--- src/rtl/regbank_mp.sv ---
// Multi-port integer register bank with register 0 hardwired to zero,
// a per-register busy scoreboard and a sequential clear after reset. Optional same-cycle write bypass: REGBANK_BYPASS_EN.
module regbank_mp #(
  parameter int REGISTER_SIZE = 32,
  parameter int ADDRESS_SIZE  = 5,
  parameter int NUM_RD        = 2,
  parameter int NUM_WR        = 2
) (
  input  logic                            clk,
  input  logic                            reset,
  input  logic [NUM_RD*ADDRESS_SIZE-1:0]  addr_out,
  output logic [NUM_RD*REGISTER_SIZE-1:0] data_out,
  output logic [NUM_RD-1:0]               busy_out,
  input  logic [NUM_WR-1:0]               write,
  input  logic [NUM_WR*ADDRESS_SIZE-1:0]  addr_in,
  input  logic [NUM_WR*REGISTER_SIZE-1:0] data_in,
  input  logic                            issue,
  input  logic [ADDRESS_SIZE-1:0]         issue_addr,
  output logic                            ready
);

  localparam int DEPTH = 1 << ADDRESS_SIZE;
  localparam logic [ADDRESS_SIZE:0] LAST_IDX = (ADDRESS_SIZE+1)'(DEPTH - 1);

  typedef enum logic {ST_CLEAR, ST_READY} state_t;

  state_t                   r_state;
  logic [ADDRESS_SIZE:0]    r_clear_idx;
  logic [REGISTER_SIZE-1:0] r_bank [DEPTH];
  logic [DEPTH-1:0]         r_busy;

  assign ready = (r_state == ST_READY) && !reset;

  // Storage is never reset in parallel; the CLEAR sequencer zeroes one entry per cycle.
  always_ff @(posedge clk) begin
    if (!reset) begin
      if (r_state == ST_CLEAR) begin
        r_bank[r_clear_idx[ADDRESS_SIZE-1:0]] <= '0;
      end else begin
        for (int j = 0; j < NUM_WR; j++) begin
          if (write[j] && (addr_in[j*ADDRESS_SIZE +: ADDRESS_SIZE] != '0))
            r_bank[addr_in[j*ADDRESS_SIZE +: ADDRESS_SIZE]] <= data_in[j*REGISTER_SIZE +: REGISTER_SIZE];
        end
      end
    end
  end

  always_ff @(posedge clk) begin
    if (reset) begin
      r_state     <= ST_CLEAR;
      r_clear_idx <= '0;
      r_busy      <= '0;
    end else if (r_state == ST_CLEAR) begin
      r_clear_idx <= r_clear_idx + 1'b1;
      if (r_clear_idx == LAST_IDX)
        r_state <= ST_READY;
    end else begin
      for (int j = 0; j < NUM_WR; j++) begin
        if (write[j])
          r_busy[addr_in[j*ADDRESS_SIZE +: ADDRESS_SIZE]] <= 1'b0;
      end
      // Issue is applied last so a new producer supersedes a completing write.
      if (issue && (issue_addr != '0))
        r_busy[issue_addr] <= 1'b1;
    end
  end

  generate
    for (genvar gi = 0; gi < NUM_RD; gi++) begin : g_rd
      logic [ADDRESS_SIZE-1:0]  w_raddr;
      logic [REGISTER_SIZE-1:0] w_rdata;
      logic                     w_rbusy;

      assign w_raddr = addr_out[gi*ADDRESS_SIZE +: ADDRESS_SIZE];

      always_comb begin
        w_rdata = r_bank[w_raddr];
        w_rbusy = r_busy[w_raddr];
`ifdef REGBANK_BYPASS_EN
        for (int j = 0; j < NUM_WR; j++) begin
          if (write[j] && (addr_in[j*ADDRESS_SIZE +: ADDRESS_SIZE] == w_raddr)) begin
            w_rdata = data_in[j*REGISTER_SIZE +: REGISTER_SIZE];
            w_rbusy = 1'b0;
          end
        end
`endif
        if ((r_state != ST_READY) || (w_raddr == '0)) begin
          w_rdata = '0;
          w_rbusy = 1'b0;
        end
      end

      assign data_out[gi*REGISTER_SIZE +: REGISTER_SIZE] = w_rdata;
      assign busy_out[gi] = w_rbusy;
    end
  endgenerate

endmodule

--- config.mk ---
export PLATFORM = asap7
export DESIGN_NAME = regbank_mp
export DESIGN_NICKNAME = d
export VERILOG_FILES = /design/src/rtl/regbank_mp.sv
export SDC_FILE = /design/constraint.sdc
export NUM_CORES = 2
export LEC_CHECK = 0
export ABC_AREA = 1
export BUFFER_PORTS_ARGS = -buffer_cell BUFx4_ASAP7_75t_R
export CORE_MARGIN = 1.5
export CORE_UTILIZATION = 55
export CORNER = TC
export CTS_BUF_LIST = BUFx16f_ASAP7_75t_R
export CTS_CLUSTER_SIZE = 16
export DETAILED_ROUTE_END_ITERATION = 6
export PLACE_DENSITY = 0.73
export SYNTH_ARGS = -nofsm -noshare
export SYNTH_HDL_FRONTEND = slang
export SYNTH_SLANG_ARGS = --single-unit
--- constraint.sdc ---
# times in ps, capacitances in fF
create_clock -name clk -period 400 [get_ports clk]
set_clock_uncertainty 20 [all_clocks]
set_input_delay 20 -clock clk [delete_from_list [all_inputs] [get_ports clk]]
set_output_delay 20 -clock clk [all_outputs]
set_load 1 [all_outputs]
# Yosys cells after proc, flatten, opt, wreduce, memory -nomap -nowiden
# Memories as Yosys holds them, arrays and structs flattened.
# Index checks and enable logic that the tools add are counted.
# op_classes
addsub,1
n_lt_le_gt_ge,8
n_eq_ne,1
mux,37
bitwise_logic,6
reduce_logical,16
# op_table
operator,n
$mux W32,10
$and A32 B32 Y32,2
$not A32 Y32,2
$or A32 B32 Y32,1
$reduce_or A32 Y1,1
$lt A5 B6 Y1 const B,5
$mux W1,21
$demux W1 S5,3
$ge A5 B1 Y1 const B,3
$reduce_bool A5 Y1,3
$bmux W1 S5,2
$logic_not A5 Y1,2
$logic_and A1 B1 Y1,7
$add A6 B1 Y6 const B,1
$eq A6 B5 Y1 const B,1
$mux W5,1
$logic_or A1 B1 Y1,2
$logic_not A1 Y1,1
$not A1 Y1,1
# word_totals
ff_bits,39
mem_bits_rw,1024
input_bits,94
out_inout_bits,67
elab_cells,73
n_memories,1
# memory_table
name,words,width,rd,rd_ports_with_merged_regs,write_ports,line_no,text
r_bank,32,32,2,0,2,29,logic [REGISTER_SIZE-1:0] r_bank [DEPTH];

# Depth between registers and ports, before layout
# logic_depth
word_depth,15
ltp_mapped,13
mapped_depth_nobuf,9

# Worst setup path before layout
# OpenSTA, ideal clock, no wires.
# synth_path
kind,register to register
from,register r_state
to,memory r_bank[1][0]
setup_ps,20.7
t_arrival_ps,328.2
required_ps,359.3
path_slack_ps,31.1
path_stages_with_launch,13
path_buffers,5
synth_period_minus_slack_ps,368.9
path_cell_list,DFFHQNx1 BUFx6f NOR2x2 BUFx6f NAND2x2 AOI21x1 BUFx6f BUFx4f BUFx3 AND3x1 AO21x1 NAND2x1 NAND2x1
# synth_lines
element,line_no,text
start: declaration,27,state_t r_state;
start signal: assignment,50,r_state <= ST_CLEAR;
start signal: assignment,56,r_state <= ST_READY;
end: declaration,29,

# Final worst setup path
# layout_path
from,input addr_out[1]
to,output data_out[11]
# layout_between
elab_chain_len,3
word_cells_on_any_way,4
# layout_lines
element,line_no,text
start: declaration,11,"input logic [NUM_RD*ADDRESS_SIZE-1:0] addr_out,"
branches (longest 2 deep; another with $mem_v2 Z32 W32),n/a,
$mux W32 *,87,if ((r_state != ST_READY) || (w_raddr == '0)) begin
end: declaration,12,"output logic [NUM_RD*REGISTER_SIZE-1:0] data_out,"
# Every way passes the cells marked *.

==> metrics.cfg <==
[cells_and_area]
insertedDiodeCount = 0
area_growth_pct = 9.25
stdcell_count = 12600
layout-drive-gt1-share_pct = 18.6
fillers = 11900
multi_input_comb_area_sq_um = 797
seq_area_sq_um = 310
layout.nets = 12300

[hold_path]
worstHoldEndpoint = r_bank[15][19]$_DFFE_PP_
min-delay-path-class = input pin to flop
min_from = data_in[19]
hold_depth = 7

[sta]
timing.final.crit_share_pct = 108
worst_pin_slew_ps = 233
max_slew_margin_pct = 27.2
finalHoldViolations = 0
fin_ws_ps = -33.2
finalCriticalPeriod_ps = 433
setup_viol = 256
drv_slew = 0
max_freq_mhz = 2310
rsz0062_at_grt = yes

[power_and_ir_drop]
p_leak_nw = 1480
powerDensity_nw_per_um2 = 5060
fin_total_pwr_mw = 6.87
ir_worst_vdd_mv = 4.22

[global_routing]
grt_pass1_wl_mm = 54.7
grt_max_degree = 87
grt_pass1_vias = 88500
gr-total-overflow = 0
track_usage_pct = 17.5

[synth]
synthFlopType = DFFHQNx1
async_reset_ff_share_pct = 0
synth_cell_types = 34
yosysWarnings = 1
ys_ff_latch = 1063
ys_seq_area_share_pct = 24.9
synth_area_sq_um = 1240
syn_inst = 11800
synth_area_per_cell_sq_um = 0.105
syn-num-nets = 11900

[worst_setup_path]
r2r_slack_ps = -15
cp-start-kind = input pin
r2r_end = r_bank[20][20]$_DFFE_PP_
cp-end-kind = output port
rr_worst_depth = 14
r2r-start = r_state$_SDFF_PP0_
crit_arrival_ps = 393
crit_required_ps = 360
path_class = input pin to output port
worstPathMaxFanout = 69

[clock_network]
cts_max_level = 3
root_buffer = BUFx16f
cts_tree = done
clock_sink_count = 1063
cts_buffers = 76
clkSlewWorstSetupHoldPaths_ps = 16
clockBufferDepth = 3
clock_latency_ps = 95

[die]
num_io_pins = 161
die_area_sq_um = 2560
coreArea_sq_um = 2250
start_util_pct = 55.4
rows = 175
die_w_um = 50.6
die_h_um = 50.6

[route]
first_pass_iters = 6
via_per_inst = 8.34
route.vias.total = 105000
wl_per_cell_um = 3.16
ant_nets = 0
drcViolationCount = 0
routed_wl_mm = 39.9
drt_iter0_drc = 2060

[run]
cap_violations = 0

[placed_design]
gp_congestion = 0.644
hpwl_mm = 28.0
portBuffers = 160
placedCellCount = 12200

[run_status]
violations = setup timing
status = complete, but fails checks

[worst max-delay path by stage]
stage                                  start                      end  slack [ps]  depth (start not counted)
after floorplan           r_state$_SDFF_PP0_   r_bank[1][0]$_DFFE_PP_          31                         12
after global placement    r_state$_SDFF_PP0_  r_bank[23][5]$_DFFE_PP_        -0.8                         12
after detailed placement  r_state$_SDFF_PP0_  r_bank[23][0]$_DFFE_PP_          -5                         12
after CTS                 r_state$_SDFF_PP0_             data_out[38]         -14                          9
after global routing             addr_out[1]             data_out[11]         -29                         10
final                            addr_out[1]             data_out[11]         -33                         10
[sequential cells by signal, indices dropped and copies added, names as in the netlist]
name         flops
r_bank        1024
r_busy          32
r_clear_idx      6
r_state          1
[logic make-up (layout without fill, tap and decap cells)]
| family | Yosys count | in the layout | synth area share [%] |
|---|---|---|---|
| compound gates | 3818 | 3818 | 29.6 |
| buf+inv | 2184 | 2542 | 11.6 |
| flops | 1063 | 1063 | 24.9 |
| simple gates | 4763 | 4763 | 33.8 |
[synthesized netlist by cell type (31+ instances only)]
library cell	instances	share of area [%]
NAND2x1	3302	23
AO21x1	2507	18
INVx1	1141	4.0
DFFHQNx1	1063	25
NOR2x1	1055	7.4
BUFx2	732	4.3
OA21x2	625	5.1
OAI21x1	272	2.5
AOI21x1	264	2.5
AND3x1	251	1.8
BUFx6f	209	2.4
AND2x2	70	0.49
BUFx4f	51	0.48
AOI221x1	31	0.51
[power by group]
part	total, mW	leakage (nW)	switching, mW	internal, mW
Combinational	1.08	1210	0.654	0.428
Clock	2.61	41.6	1.22	1.39
Sequential	3.18	232	0.00420	3.17
[critical path: stages]
cell,delay [ps]
BUFx6f,22
INVx5,26
BUFx10,37
AO21x1,47
AO21x1,23
AO21x1,22
AOI21x1,20
NOR3x1,29
NOR2x1,28
BUFx4,34
[layout make-up]
cell class                      count  share of cell area (%)
Tap cell                          438                   0.940
Clock inverter                      1                  0.0257
Sequential cell                  1063                    22.8
Timing Repair Buffer             1315                    11.9
Inverter                         1145                    3.73
Multi-Input combinational cell   8581                    58.6
Clock buffer                       81                    1.91
[placed cells by master, fill, tap and decap left out, types with 14 or more instances in the layout]
cell         n
AOI211x1    20
BUFx3      345
AOI221x1    31
AND2x2      70
BUFx4      125
AO22x1      14
OR3x1       23
AO32x1      27
INVx2       14
DFFHQNx1  1063
BUFx16f     86
NOR2x2      48
BUFx6f     448
OAI21x1    272
BUFx4f      73
AOI22x1     30
NOR2x1    1018
AOI21x1    264
BUFx2      194
AO21x1    2506
INVx1     1121
OA21x2     625
OAI22x1     24
NAND2x1   3244
AND3x1     251
BUFx12f     60
NAND2x2     87
BUFx10      59
[per-stage QoR]
step                cell area (sq um)  TNS (ps)  util [%]  setup slack [ps]  hold slack [ps]
global route                     1360     -3145      60.5             -29.4             11.1
finish                           1360     -1346      60.5             -33.2             16.1
global placement                 1280     -2.89      57.2            -0.773             32.7
CTS                              1330      -355      59.2             -14.2            0.532
detailed placement               1280     -26.0      57.2             -5.37             33.1
floorplan                        1240         0         -              31.1             16.5
[routing by layer]
| layer | wire (um) | track usage (%) | vias to the layer above |
|---|---|---|---|
| M6 | 45 | 0.0192 | 4 |
| M3 | 19100 | 35.4 | 9724 |
| M7 | 11 | 0.0453 | - |
| M2 | 11800 | 39.0 | 56200 |
| M5 | 1430 | 3.53 | 32 |
| M1 | - | - | 38300 |
| M4 | 7480 | 7.24 | 964 |
[timing repair]
item                       4_1_cts  5_1_grt
setup endpoints to repair       91      927
resized for setup               70      299
hold endpoints to repair       540        0
setup buffers                   15       85
hold buffers                   192        0
pin swaps                       19      120
cloned                           4       45
Power figures use the tool's default switching activity.
